File: src/rtl/ft_fifo_wr_arbiter.sv
// Round-robin arbiter sharing the FT2232H async-FIFO write port among four byte sources.
// Optional statistics counters are enabled with the FT_ARB_STATS_EN macro.
module ft_fifo_wr_arbiter #(
    parameter int unsigned SETUP_CYC  = 1,
    parameter int unsigned STROBE_CYC = 2,
    parameter int unsigned HOLD_CYC   = 1
) (
    input  logic        clk,
    input  logic        rst,
    input  logic [3:0]  req_valid,
    input  logic [31:0] req_data,
    output logic [3:0]  req_ready,
    output logic [7:0]  d,
    output logic        wr,
    input  logic        txe,
    output logic        busy,
    output logic [1:0]  grant_id
`ifdef FT_ARB_STATS_EN
    ,
    output logic [15:0] byte_count,
    output logic [15:0] stall_count
`endif
);

    typedef enum logic [1:0] {
        IDLE   = 2'd0,
        SETUP  = 2'd1,
        STROBE = 2'd2,
        HOLD   = 2'd3
    } state_t;

    localparam logic [7:0] SETUP_LAST  = 8'(SETUP_CYC - 1);
    localparam logic [7:0] STROBE_LAST = 8'(STROBE_CYC - 1);
    localparam logic [7:0] HOLD_LAST   = 8'(HOLD_CYC - 1);

    state_t      r_state;
    logic [7:0]  r_cnt;
    logic [1:0]  r_last;
    logic [7:0]  r_d;
    logic        r_wr;
    logic        r_busy;
    logic [1:0]  r_grant_id;

    logic        w_found;
    logic [1:0]  w_grant;
    logic [1:0]  w_idx;
    logic [7:0]  w_byte;
    logic        w_accept;
    logic        w_last_strobe;

    // Search starts one past the previous winner; k == 4 wraps back to r_last itself.
    always_comb begin
        w_found = 1'b0;
        w_grant = r_last;
        w_idx   = r_last;
        for (int unsigned k = 1; k <= 4; k++) begin
            w_idx = r_last + 2'(k);
            if (!w_found && req_valid[w_idx]) begin
                w_grant = w_idx;
                w_found = 1'b1;
            end
        end
    end

    always_comb begin
        req_ready = '0;
        if (r_state == IDLE && !txe && !rst && w_found) begin
            req_ready = 4'b0001 << w_grant;
        end
    end

    assign w_byte        = req_data[{w_grant, 3'b000} +: 8];
    assign w_accept      = |(req_valid & req_ready);
    assign w_last_strobe = (r_state == STROBE) && (r_cnt == STROBE_LAST);

    // wr is updated on the same edge as the state, so it is low exactly while in STROBE.
    always_ff @(posedge clk) begin
        if (rst) begin
            r_state    <= IDLE;
            r_cnt      <= '0;
            r_last     <= 2'd3;
            r_d        <= '0;
            r_wr       <= 1'b1;
            r_busy     <= 1'b0;
            r_grant_id <= '0;
        end else begin
            case (r_state)
                IDLE: begin
                    if (w_accept) begin
                        r_d        <= w_byte;
                        r_grant_id <= w_grant;
                        r_last     <= w_grant;
                        r_cnt      <= '0;
                        r_busy     <= 1'b1;
                        r_state    <= SETUP;
                    end
                end
                SETUP: begin
                    if (r_cnt == SETUP_LAST) begin
                        r_cnt   <= '0;
                        r_wr    <= 1'b0;
                        r_state <= STROBE;
                    end else begin
                        r_cnt <= r_cnt + 8'd1;
                    end
                end
                STROBE: begin
                    if (w_last_strobe) begin
                        r_cnt   <= '0;
                        r_wr    <= 1'b1;
                        r_state <= HOLD;
                    end else begin
                        r_cnt <= r_cnt + 8'd1;
                    end
                end
                HOLD: begin
                    if (r_cnt == HOLD_LAST) begin
                        r_cnt   <= '0;
                        r_busy  <= 1'b0;
                        r_state <= IDLE;
                    end else begin
                        r_cnt <= r_cnt + 8'd1;
                    end
                end
                default: begin
                    r_cnt   <= '0;
                    r_wr    <= 1'b1;
                    r_busy  <= 1'b0;
                    r_state <= IDLE;
                end
            endcase
        end
    end

    assign d        = r_d;
    assign wr       = r_wr;
    assign busy     = r_busy;
    assign grant_id = r_grant_id;

`ifdef FT_ARB_STATS_EN
    logic [15:0] r_byte_count;
    logic [15:0] r_stall_count;

    // byte_count wraps naturally; stall_count saturates.
    always_ff @(posedge clk) begin
        if (rst) begin
            r_byte_count  <= '0;
            r_stall_count <= '0;
        end else begin
            if (w_last_strobe) begin
                r_byte_count <= r_byte_count + 16'd1;
            end
            if (r_state == IDLE && (|req_valid) && txe && r_stall_count != '1) begin
                r_stall_count <= r_stall_count + 16'd1;
            end
        end
    end

    assign byte_count  = r_byte_count;
    assign stall_count = r_stall_count;
`endif

endmodule
File: config.mk
export PLATFORM = asap7
export DESIGN_NAME = ft_fifo_wr_arbiter
export DESIGN_NICKNAME = d
export VERILOG_FILES = /design/src/rtl/ft_fifo_wr_arbiter.sv
export SDC_FILE = /design/constraint.sdc
export NUM_CORES = 1
export LEC_CHECK = 0
export BUFFER_PORTS_ARGS = -buffer_cell BUFx2_ASAP7_75t_R
export CAP_MARGIN = 20
export CORE_ASPECT_RATIO = 1.5
export CORE_MARGIN = 1.5
export CORE_UTILIZATION = 27
export CORNER = WC
export DETAILED_ROUTE_END_ITERATION = 10
export SLEW_MARGIN = 20
export SYNTH_ARGS = -nofsm -noshare
export SYNTH_HDL_FRONTEND = slang
export SYNTH_SLANG_ARGS = --single-unit
File: constraint.sdc
# times in ps, capacitances in fF
create_clock -name clk -period 500 [get_ports clk]
set_input_delay 0 -clock clk [delete_from_list [all_inputs] [get_ports clk]]
set_output_delay 0 -clock clk [all_outputs]
set_load 2 [all_outputs]
Yosys cells after proc, flatten, opt, wreduce, memory -nomap -nowiden
Index checks and enable logic that the tools add are counted.
{ "word_totals": {"ff_bits": 24, "in_bits": 39, "output_inout_bits": 16, "elab_cells": 79} }
{ "op_classes": {"addsub": 4, "magnitude_cmp": 4, "eq_ne": 8, "shifts": 2, "muxes": 31, "bitwise": 1, "n_reduce_logical": 22} }
{ "op_table": {"columns": ["cell", "n"], "rows": [
  ["$shiftx 32x6->8", 1],
  ["$mux 8", 3],
  ["$pmux 8 s3", 1],
  ["$mux 2", 8],
  ["$lt 2x3->1 const B", 4],
  ["$mux 1", 11],
  ["$add 8x1->8 const B", 1],
  ["$bmux 1 s2", 4],
  ["$eq 8x1->1 const B", 1],
  ["$logic_not 8->1", 1],
  ["$ne 2x2->1 const B", 4],
  ["$pmux 2 s4", 1],
  ["$logic_and 1x1->1", 7],
  ["$reduce_and 3->1", 2],
  ["$logic_not 1->1", 5],
  ["$add 2x2->2 const B", 2],
  ["$and 4x4->4", 1],
  ["$eq 2x2->1 const B", 2],
  ["$mux 4", 1],
  ["$pmux 1 s2", 2],
  ["$reduce_and 4->1", 1],
  ["$reduce_bool 2->1", 2],
  ["$reduce_or 4->1", 1],
  ["$shl 1x2->4 const A", 1],
  ["5 further kinds", 5]
]} }

Longest topological paths before layout
Gate-level depths: netlist of run 1.
{ "logic_depth": {"depth_word": 19, "depth_mapped": 8, "depth_no_buf": 6} }

Worst setup path before layout of run 1
No wires, ideal clock.
{ "synth_path": {"path_kind": "register -> register", "startpoint": "reg r_state[0]", "endpoint": "reg r_cnt[6]", "setup_ps": 26.8, "t_arrival_ps": 397.6, "required_ps": 473.2, "setup_slack_ps": 75.5, "path_stages_with_launch": 8, "cell_sequence": "DFFHQNx1 INVx1 AOI211x1 OR4x2 OR3x1 OAI21x1 OA211x2 BUFx6f"} }
{ "synth_between": {"elab_chain_len": 8, "word_cells_on_any_way": 15, "classes_between": "eq/ne: 4; mux: 3; bitwise: 1; reduce/logical: 7"} }
{ "synth_lines": {"columns": ["item", "line", "source"], "rows": [
  ["start, declared", "36", "state_t r_state;"],
  ["start signal, assigned", "79", "r_state <= IDLE;"],
  ["start signal, assigned", "95", "r_state <= SETUP;"],
  ["start signal, assigned", "102", "r_state <= STROBE;"],
  ["$logic_not 2->1", "67, 87", null],
  ["$logic_and 1x1->1 (3 in a row)", "67", "if (r_state == IDLE && !txe && !rst && w_found) begin"],
  ["$mux 4", "67", null],
  ["$and 4x4->4", "73", "assign w_accept = |(req_valid & req_ready);"],
  ["$reduce_or 4->1", "73", null],
  ["$ne 2x2->1 (no source line)", null, null],
  ["end signal, assigned", "104", "r_cnt <= r_cnt + 8'd1;"],
  ["end signal, assigned", "113", "r_cnt <= r_cnt + 8'd1;"],
  ["end signal, assigned", "122", "r_cnt <= r_cnt + 8'd1;"],
  ["end, declared", "37", "logic [7:0] r_cnt;"]
]} }
Parallel ways exist; a longest one is shown, timed or not.
A chain may end at the register's enable or synchronous reset.

Worst setup path in the final report of run 1
{ "layout_path": {"startpoint": "reg r_last[1]", "endpoint": "out req_ready[0]"} }
{ "layout_between": {"elab_chain_len": 15, "word_cells_on_any_way": 28, "classes_between": "add/sub: 3; shift: 1; mux: 17; reduce/logical: 7"} }
{ "layout_lines": {"columns": ["item", "line", "source"], "rows": [
  ["start, declared", "38", "logic [1:0] r_last;"],
  ["start signal, assigned", "92", "r_last <= w_grant;"],
  ["$add 2x1->2", "57", "w_idx = r_last + 2'(k);"],
  ["$bmux 1 s2", "58", "if (!w_found && req_valid[w_idx]) begin"],
  ["$mux 1 (not written as such)", "58", null],
  ["$mux 1", "58", null],
  ["$logic_not 1->1", "58", null],
  ["$logic_and 1x1->1", "58", null],
  ["$mux 1", "58", null],
  ["$logic_not 1->1", "58", null],
  ["$logic_and 1x1->1", "58", null],
  ["$mux 1", "58", null],
  ["$logic_not 1->1", "58", null],
  ["$logic_and 1x1->1", "58", null],
  ["$mux 2 or $mux 1 (tied branches)", "58", null],
  ["$shl 1x2->4 or $logic_and 1x1->1 (tied branches)", "68, 67", null],
  ["$mux 4 *", "67", null],
  ["end, declared", "12", "output logic [3:0] req_ready,"]
]} }
Mark *: on every way between the ends. The rest lies on a longest branch, timed or not. The select of a mux whose other input is x is not followed.

==> results of run 1 <==
[worst paths after layout]
path	from	end	slack, ps	cells after the start
worst max-delay path	r_last[1]$_SDFFE_PP1P_	req_ready[0]	43	6
worst min-delay path	rst	r_last[0]$_SDFFE_PP1P_	3	3
worst max register to register	r_state[0]$_SDFFE_PP0P_	r_cnt[5]$_SDFFE_PP0P_	54	6
worst min register to register	grant_id[1]$_SDFFE_PP0P_	grant_id[1]$_SDFFE_PP0P_	85	1
[kinds of logic (layout without fill, tap and decap cells)]
group | Yosys count | count (layout)
compound gates | 46 | 46
xor+xnor | 4 | 4
buf+inv | 30 | 92
flops | 24 | 24
simple gates | 70 | 70
[where the power goes]
part	internal (mW)	total, mW	switching (mW)
sequential	0.0544	0.0587	0.00422
combinational	0.0283	0.0527	0.0241
clock	0.0113	0.0251	0.0137
total	0.0941	0.136	0.0420
[layer usage]
layer  GRT usage, %  vias to the layer above  wire, um
M6                0                        0         0
M2             10.2                      931       228
M7                0                        -         0
M3             8.01                      106       220
M5             1.51                        0        17
M4             1.43                       14        45
M1                -                      718         -
[area by class of cell]
class / count / share of cell area, %
multi-input combinational: 120 / 44.9
sequential: 24 / 24.8
timing repair buffer: 65 / 17.0
tap: 80 / 8.25
inverter: 23 / 3.56
clock buffer: 4 / 1.50
[cell usage after synthesis (all sizes together)]
cell type / count / area share [%]
AO21: 14 / 5.7
AND3: 11 / 4.5
XOR2: 1 / 0.75
NAND2: 5 / 2.0
XNOR2: 3 / 2.2
DFFHQN: 24 / 33
INV: 23 / 4.7
AOI221: 1 / 0.95
OA211: 4 / 2.2
OA21: 11 / 5.2
BUF: 7 / 3.9
OAI21: 4 / 2.2
OR4: 3 / 1.6
AND2: 33 / 14
NOR2: 5 / 2.3
AO22: 1 / 0.61
AO221: 9 / 6.1
AND4: 3 / 1.5
OR3: 6 / 2.4
NOR3: 1 / 1.4
NAND3: 1 / 0.75
AOI211: 2 / 1.6
OR2: 2 / 1.1
[state kept, by name, summed over array words and instances (netlist names)]
| name | flops |
|---|---|
| r_state | 2 |
| wr | 1 |
| grant_id | 2 |
| r_cnt | 8 |
| d | 8 |
| r_last | 2 |
| busy | 1 |
[worst max-delay path: cells and delay by family (launching register included)]
family | cells | cell delay (ps)
and+or+nand+nor | 2 | 88
buffers and inverters | 1 | 31
AOI/OAI and AO/OA | 3 | 150
DFF | 1 | 108
[cells in the final DEF, fill, tap and decap left out, types with 2 or more instances in the layout]
| cell type | n |
|---|---|
| AND2x2 | 32 |
| AND3x1 | 11 |
| AND4x1 | 2 |
| AO21x1 | 14 |
| AO221x1 | 8 |
| AOI211x1 | 2 |
| BUFx2 | 64 |
| BUFx4 | 3 |
| DFFHQNx1 | 24 |
| INVx1 | 23 |
| NAND2x1 | 5 |
| NOR2x1 | 3 |
| NOR2x2 | 2 |
| OA211x2 | 4 |
| OA21x2 | 11 |
| OAI21x1 | 4 |
| OR2x4 | 2 |
| OR3x1 | 6 |
| OR4x2 | 2 |
| XNOR2x2 | 3 |
[repair_timing]
action,in CTS,in global routing
endpoints found under the hold margin,14,0
endpoints found under the setup margin,0,3
setup buffers,0,0
hold buffers,10,0
gates resized for setup,0,2
==> flow_summary.ini, run 1 <==
[status]
outcome = finished, final reports clean

[cts]
cts_root_buf = BUFx4
cts_tree = done
htreeDepth = 1
cts_num_sinks = 24
clk_pin_slew_worst_paths_ps = 39
cts_buffers = 3
worstSkewPairLatency_ps = 77
clockBufferDepth = 2

[synth]
synth_compound_area_share_pct = 24.6
syn-instance-count = 174
ys_ff_latch = 24
yosysSeqAreaShare_pct = 32.6
synthAdderAreaFrac_pct = 0
synth_xor_area_share_pct = 2.99
synth-simple-area-share_pct = 31.2
yosysUniqueCellTypes = 29
synth_nets = 213
ys_warn_count = 1
syn_area_um2 = 21.5
synth_comb_area_leader = simple AND/OR/NAND/NOR gates
syn_avg_cell_area_um2 = 0.123

[timing]
finalCritPeriodShare_pct = 91.5
hold_viol = 0
fin_crit_ps = 457
rsz0062_at_grt = false
tightest_slew_ps = 99.3
fmax_mhz = 2190
fin_ws_ps = 42.7
relSlewSlack_pct = 69.0
setup_viol = 0
drv_slew = 0
worst_clock_skew_ps = 4.46
fin_setup_tns_ps = 0
hold_ws_ps = 2.72

[critical_path]
slowest_stage = DFFHQNx1
critical_path.most_common_cell = AO21x1
crit_chain = AO21x1, OA211x2, AO21x1, NOR2x2, AND2x2, BUFx2
worst_path_largest_cell_delay_ps = 108
start_kind = register
crit_type = reg2out
crit_path_end_kind = output port
crit_arrival_ps = 457
crit_path_max_fanout = 11
required_ps = 500

[routing]
detail-route-antenna-nets = 0
wl_per_cell_um = 1.62
drtIter0Drc = 22
routed_wl_um = 512
avgViaCountPerCell = 5.60
firstDrtPassIters = 4
drc = 0
vias = 1769

[grt]
grt_pass1_vias = 1660
grt_usage_pct = 4.33
grt_max_degree = 19
grt_pass1_wl_um = 817
grt-ovfl-total = 0

[die]
start_util_pct = 27.5
die_h_um = 13.9
core_um2 = 78.1
die_area_um2 = 143
chipWidth_um = 10.3
num_rows = 40
ioPinCount = 55

[layout]
final_area_um2 = 28.3
antenna_cells = 0
multi_input_area_um2 = 12.7
final_util_pct = 36.2
register_area_um2 = 7.00
fillerInstances = 406
stdcell_count = 316
syn2layout_area_growth_pct = 31.6
drive_gt1_share_pct = 55.1
nNetsFinal = 276

[place]
dpl.hpwl_um = 404
place_congestion = 0.511
io_buffers = 54
post-place-ws_ps = 51.9
place_inst = 302
dpl-instance-area_um2 = 27.0

[power_and_ir_drop]
p_leak_nw = 344
powerDensity_nw_per_um2 = 4830
fin_total_pwr_mw = 0.136
peakVddDrop_uv = 1430

[min_path]
hold_class = in2reg

[run]
maxCapViolCount = 0
Power figures use the tool's default switching activity.
==> inputs of run 2 (changes only) <==
--- a/config.mk
+++ b/config.mk
@@ -9,9 +9,10 @@
 export CAP_MARGIN = 20
 export CORE_ASPECT_RATIO = 1.5
 export CORE_MARGIN = 1.5
-export CORE_UTILIZATION = 27
+export CORE_UTILIZATION = 40
 export CORNER = WC
 export DETAILED_ROUTE_END_ITERATION = 10
+export PLACE_DENSITY = 0.66
 export SLEW_MARGIN = 20
 export SYNTH_ARGS = -nofsm -noshare
 export SYNTH_HDL_FRONTEND = slang
==> flow_summary.ini, run 2 (same netlist as run 1, synthesis figures left out) <==
[cts]
cts_tree = done
worstSkewPairLatency_ps = 74
cts_root_buf = BUFx2
clockBufferDepth = 2
cts_setup_buffers = 0
cts_buffers = 3
htreeDepth = 1
cts_num_sinks = 24
clk_pin_slew_worst_paths_ps = 65

[timing]
hold_viol = 0
tightest_slew_ps = 95.5
fin_setup_tns_ps = 0
rsz0062_at_grt = false
relSlewSlack_pct = 70.2
worst_clock_skew_ps = 6.90
setup_viol = 0
fmax_mhz = 2170
fin_ws_ps = 39.8
fin_crit_ps = 460
finalCritPeriodShare_pct = 92.0
drv_slew = 0

[layout]
drive_gt1_share_pct = 55.6
final_area_um2 = 27.9
antenna_cells = 0
syn2layout_area_growth_pct = 29.7
nNetsFinal = 279
layout_common_cells = BUFx2 (71), AND2x2 (32), DFFHQNx1 (24)
final_common_cell = BUFx2
stdcell_count = 303
fillerInstances = 278

[die]
chipWidth_um = 8.98
ioPinCount = 55
die_h_um = 12.0
start_util_pct = 41.8
die_area_um2 = 108
core_um2 = 51.3
num_rows = 32

[critical_path]
crit_path_end_kind = output port
crit_arrival_ps = 460
slowest_stage = DFFHQNx1
worst_path_largest_cell_delay_ps = 116
start_kind = register
path_buf_inv = 1
critical_path.most_common_cell = AO21x1
crit_type = reg2out
crit_path_max_fanout = 11
crit_chain = AO21x1, OA211x2, AO21x1, NOR2x2, AND2x2, BUFx2
required_ps = 500
cpLargestDelayFamily = compound AO/OA/AOI/OAI gates

[power_and_ir_drop]
peakVddDrop_uv = 1190
switching_share_pct = 31.5
clkPwrFrac_pct = 16.1
powerDensity_nw_per_um2 = 4760
combPwrFrac_pct = 39.7
fin_total_pwr_mw = 0.133
internal-power_mw = 0.0904
p_seq_share_pct = 44.2
p_leak_nw = 343
netSwitchingPower_mw = 0.0417

[routing]
routed_wl_um = 484
vias = 1721
wl_per_cell_um = 1.60
detail-route-antenna-nets = 0
drc = 0
avgViaCountPerCell = 5.68
firstDrtPassIters = 3
drtIter0Drc = 32

[place]
dpl-instance-area_um2 = 26.7
post-place-ws_ps = 60.5
dpl.hpwl_um = 380
place_inst = 288
place_congestion = 0.519
io_buffers = 54

[run]
maxCapViolCount = 0

[grt]
grt_pass1_vias = 1661
grt_max_degree = 19
grt-ovfl-total = 0
grt_pass1_wl_um = 779
grt_usage_pct = 5.52

[min_path]
hold_class = in2reg

[status]
outcome = finished, final reports clean
run 2: cell types whose count changed in the layout (fill, tap and decap cells not counted), sizes merged:
cell and change:
BUF +3
run 2: what timing repair did:
item                                    4_1_cts  5_1_grt
hold endpoints to repair                     14        0
hold buffers                                 11        0
resized for setup                             0        2
endpoints found under the setup margin        0        3
run 2: cell type report:
| type | instances | area (um^2) | area share (%) |
|---|---|---|---|
| flip-flops and latches | 24 | 7.00 | 25.1 |
| multi-input cells | 120 | 12.7 | 45.6 |
| clock buffers | 4 | 0.335 | 1.20 |
| inverters | 23 | 1.01 | 3.61 |
| well taps | 64 | 1.87 | 6.70 |
| repair buffers | 68 | 4.96 | 17.8 |
run 2: stage by stage:
stage | util, % | hold WS, ps
after floorplan | - | 17.3
after global placement | 51.9 | 55.4
after detailed placement | 51.9 | 53.8
after CTS | 54.1 | 3.04
after global routing | 54.3 | 2.08
final | 54.3 | 5.48
run 2: worst paths after layout:
path / from / end / slack [ps] / cells past startpoint
worst min register to register: grant_id[1]$_SDFFE_PP0P_ / grant_id[1]$_SDFFE_PP0P_ / 84 / 1
worst min-delay path: req_data[4] / d[4]$_SDFFE_PP0P_ / 5 / 4
worst max-delay path: r_last[1]$_SDFFE_PP1P_ / req_ready[1] / 40 / 6
worst max register to register: r_state[0]$_SDFFE_PP0P_ / r_cnt[5]$_SDFFE_PP0P_ / 48 / 6
run 2: metal layers:
layer  GRT usage, %  vias to the layer above  wire length, um
M1                -                      724                -
M2             12.0                      885              197
M3             10.6                       86              216
M4             1.87                       26               38
M5             2.58                        0               33
M6                0                        0                0
M7                0                        -                0
run 2: power groups by stage:
stage | registers (mW) | clock network [mW] | logic, mW
6_report | 0.0586 | 0.0214 | 0.0526
5_1_grt | 0.0590 | 0.0232 | 0.0556
4_1_cts | 0.0586 | 0.0220 | 0.0529
3_5_place_dp | 0.0605 | 0 | 0.0515
3_3_place_gp | 0.0606 | 0 | 0.0515
2_1_floorplan | 0.0601 | 0 | 0.0404
run 2: worst reg2reg max path, delay by kind of cell, from the launching register on:
family                    cells  stage delay, ps
buffers and inverters         1              46
AOI/OAI and AO/OA             1              36
and+or+nand+nor               3             187
xor gates and xnor gates      1              56
DFF                           1             110
==> inputs of run 3 (changes only) <==
--- a/config.mk
+++ b/config.mk
@@ -5,6 +5,7 @@
 export SDC_FILE = /design/constraint.sdc
 export NUM_CORES = 1
 export LEC_CHECK = 0
+export ABC_AREA = 1
 export BUFFER_PORTS_ARGS = -buffer_cell BUFx2_ASAP7_75t_R
 export CAP_MARGIN = 20
 export CORE_ASPECT_RATIO = 1.5
@@ -12,7 +13,6 @@
 export CORE_UTILIZATION = 40
 export CORNER = WC
 export DETAILED_ROUTE_END_ITERATION = 10
-export PLACE_DENSITY = 0.66
 export SLEW_MARGIN = 20
 export SYNTH_ARGS = -nofsm -noshare
 export SYNTH_HDL_FRONTEND = slang
==> flow_summary.ini, run 3 <==
[critical_path]
crit_path_max_fanout = 5
r2r_start = r_last[0]$_SDFFE_PP1P_
crit_path_end_kind = output port
required_ps = 500
reg2regPathDepth = 14
crit_type = reg2out
start_kind = register
r2r_slack_ps = -30
r2r-end = d[6]$_SDFFE_PP0P_
crit_arrival_ps = 537

[synth]
ys_warn_count = 1
synth-async-reset-ratio_pct = 0
synth_top_cell_area_share_pct = 22.5
synth-simple-area-share_pct = 38.0
yosysUniqueCellTypes = 26
ys_ff_latch = 24
yosysSeqAreaShare_pct = 22.5
synth.area.top_cells = DFFHQNx1 (23%), OAI21x1 (12%), NAND2x1 (9.6%)
synth_most_common_cell = INVx1
syn_avg_cell_area_um2 = 0.114
synth_compound_area_share_pct = 24.0
synthAdderAreaFrac_pct = 0
synth_comb_area_leader = simple AND/OR/NAND/NOR gates
syn_area_um2 = 31.1
syn-instance-count = 273
synth_nets = 312
synthTopCellsByCount = INVx1 (50), NAND2x1 (34), OAI21x1 (31), DFFHQNx1 (24), NOR2x1 (21)
ys.flop_type = DFFHQNx1
synth_xor_area_share_pct = 3.10
synth_top_area_cell = DFFHQNx1

[cts]
cts_num_sinks = 24
cts_tree = done
clockBufferDepth = 2
clk_pin_slew_worst_paths_ps = 63
cts_root_buf = BUFx2
cts_buffers = 3
htreeDepth = 1
worstSkewPairLatency_ps = 74

[layout]
syn2layout_area_growth_pct = 40.0
drive_gt1_share_pct = 44.6
fillerInstances = 442
antenna_cells = 0
nNetsFinal = 437
final_common_cell = BUFx2
layout_common_cells = BUFx2 (116), INVx1 (49), NAND2x1 (34)
final_util_pct = 57.5

[timing]
drv_slew = 0
fin_crit_ps = 537
rsz0062_at_grt = true
fin_ws_ps = -37.5
fin_setup_tns_ps = -352
fmax_mhz = 1860
setup_viol = 13
hold_ws_ps = 1.35
hold_viol = 0
tightest_slew_ps = 157
worst_clock_skew_ps = 7.93
finalCritPeriodShare_pct = 107
relSlewSlack_pct = 50.9

[place]
place_congestion = 0.530
io_buffers = 54
dpl.hpwl_um = 529

[power_and_ir_drop]
p_leak_nw = 543
peakVddDrop_uv = 1900
powerDensity_nw_per_um2 = 7180
fin_total_pwr_mw = 0.312

[run]
maxCapViolCount = 0

[routing]
avgViaCountPerCell = 5.33
wl_m2_um = 238
dr_wl_m3_um = 368
highest_layer = M5
wl_per_cell_um = 1.42
firstDrtPassIters = 4
drc = 0
wl_m4_um = 30
vias = 2534
drtIter0Drc = 23
detail-route-antenna-nets = 0
routed_wl_um = 675

[min_path]
whs_path_depth = 6
hold-path-endpoint = d[2]$_SDFFE_PP0P_
min_from = req_data[18]
hold_class = in2reg

[grt]
grt-ovfl-total = 0
grt_pass1_wl_mm = 1.11
grt_usage_pct = 6.01
grt_max_degree = 21
grt_pass1_vias = 2588

[status]
violations = negative setup slack
outcome = finished, violations left

[die]
die_h_um = 13.8
num_rows = 39
die_area_um2 = 141
core_um2 = 75.6
chipWidth_um = 10.2
start_util_pct = 41.1
ioPinCount = 55
run 3: metrics by stage:
step                std cells  instance area, um^2  worst slack [ps]
floorplan                 273                 31.1             -11.4
global placement          411                 37.5             -2.08
detailed placement        411                 37.5             -8.29
CTS                       462                 41.9             -46.1
global route              475                 43.5             -58.8
finish                    475                 43.5             -37.5
run 3: cell type report:
class                      instances  area [um^2]  share of cell area (%)
inverter                          54         2.45                    5.64
tap                               78         2.27                    5.23
clock buffer                       4        0.335                   0.772
sequential                        24         7.00                    16.1
multi-input combinational        184         20.4                    46.9
timing repair buffer             131         11.0                    25.3
run 3: logic make-up (layout without fill, tap and decap cells):
kind of cell | count (synthesis) | count (layout)
xor+xnor | 6 | 6
compound gates | 66 | 66
flops | 24 | 24
buf+inv | 65 | 189
simple gates | 112 | 112
run 3: what timing repair did:
action                     CTS  global route
hold endpoints to repair     8             6
hold buffers                38             6
pin swaps                   10            10
cloned                       0             1
setup endpoints to repair   12            13
setup buffers                9             7
resized for setup           18             8
run 3: critical path: stages, from the launching register on:
cell and delay [ps]:
DFFHQNx1 112, BUFx6f 45, XOR2x2 58, INVx2 16, NOR2x2 21, NOR2x2 28
INVx2 17, OAI21x1 24, NAND2x2 33, BUFx6f 32, NOR2x2 17, AND2x4 32
BUFx6f 25
run 3: routing by layer:
layer	track usage, %	vias up
M3	13.8	97
M4	1.16	35
M7	0	-
M6	0	0
M1	-	1101
M5	2.37	0
M2	11.5	1301
run 3: worst max path at each step:
stage | from | end | cells after the start
after detailed placement | r_last[0]$_SDFFE_PP1P_ | d[6]$_SDFFE_PP0P_ | 10
after global placement | r_last[0]$_SDFFE_PP1P_ | d[1]$_SDFFE_PP0P_ | 12
after global routing | r_last[0]$_SDFFE_PP1P_ | req_ready[2] | 12
final | r_last[0]$_SDFFE_PP1P_ | req_ready[2] | 12
after CTS | r_last[0]$_SDFFE_PP1P_ | req_ready[2] | 12
after floorplan | r_last[0]$_SDFFE_PP1P_ | d[4]$_SDFFE_PP0P_ | 14
run 3: power by group:
group          internal (mW)  total, mW  switching (mW)
logic                  0.103      0.219           0.115
registers             0.0647     0.0716         0.00683
clock network        0.00769     0.0214          0.0137
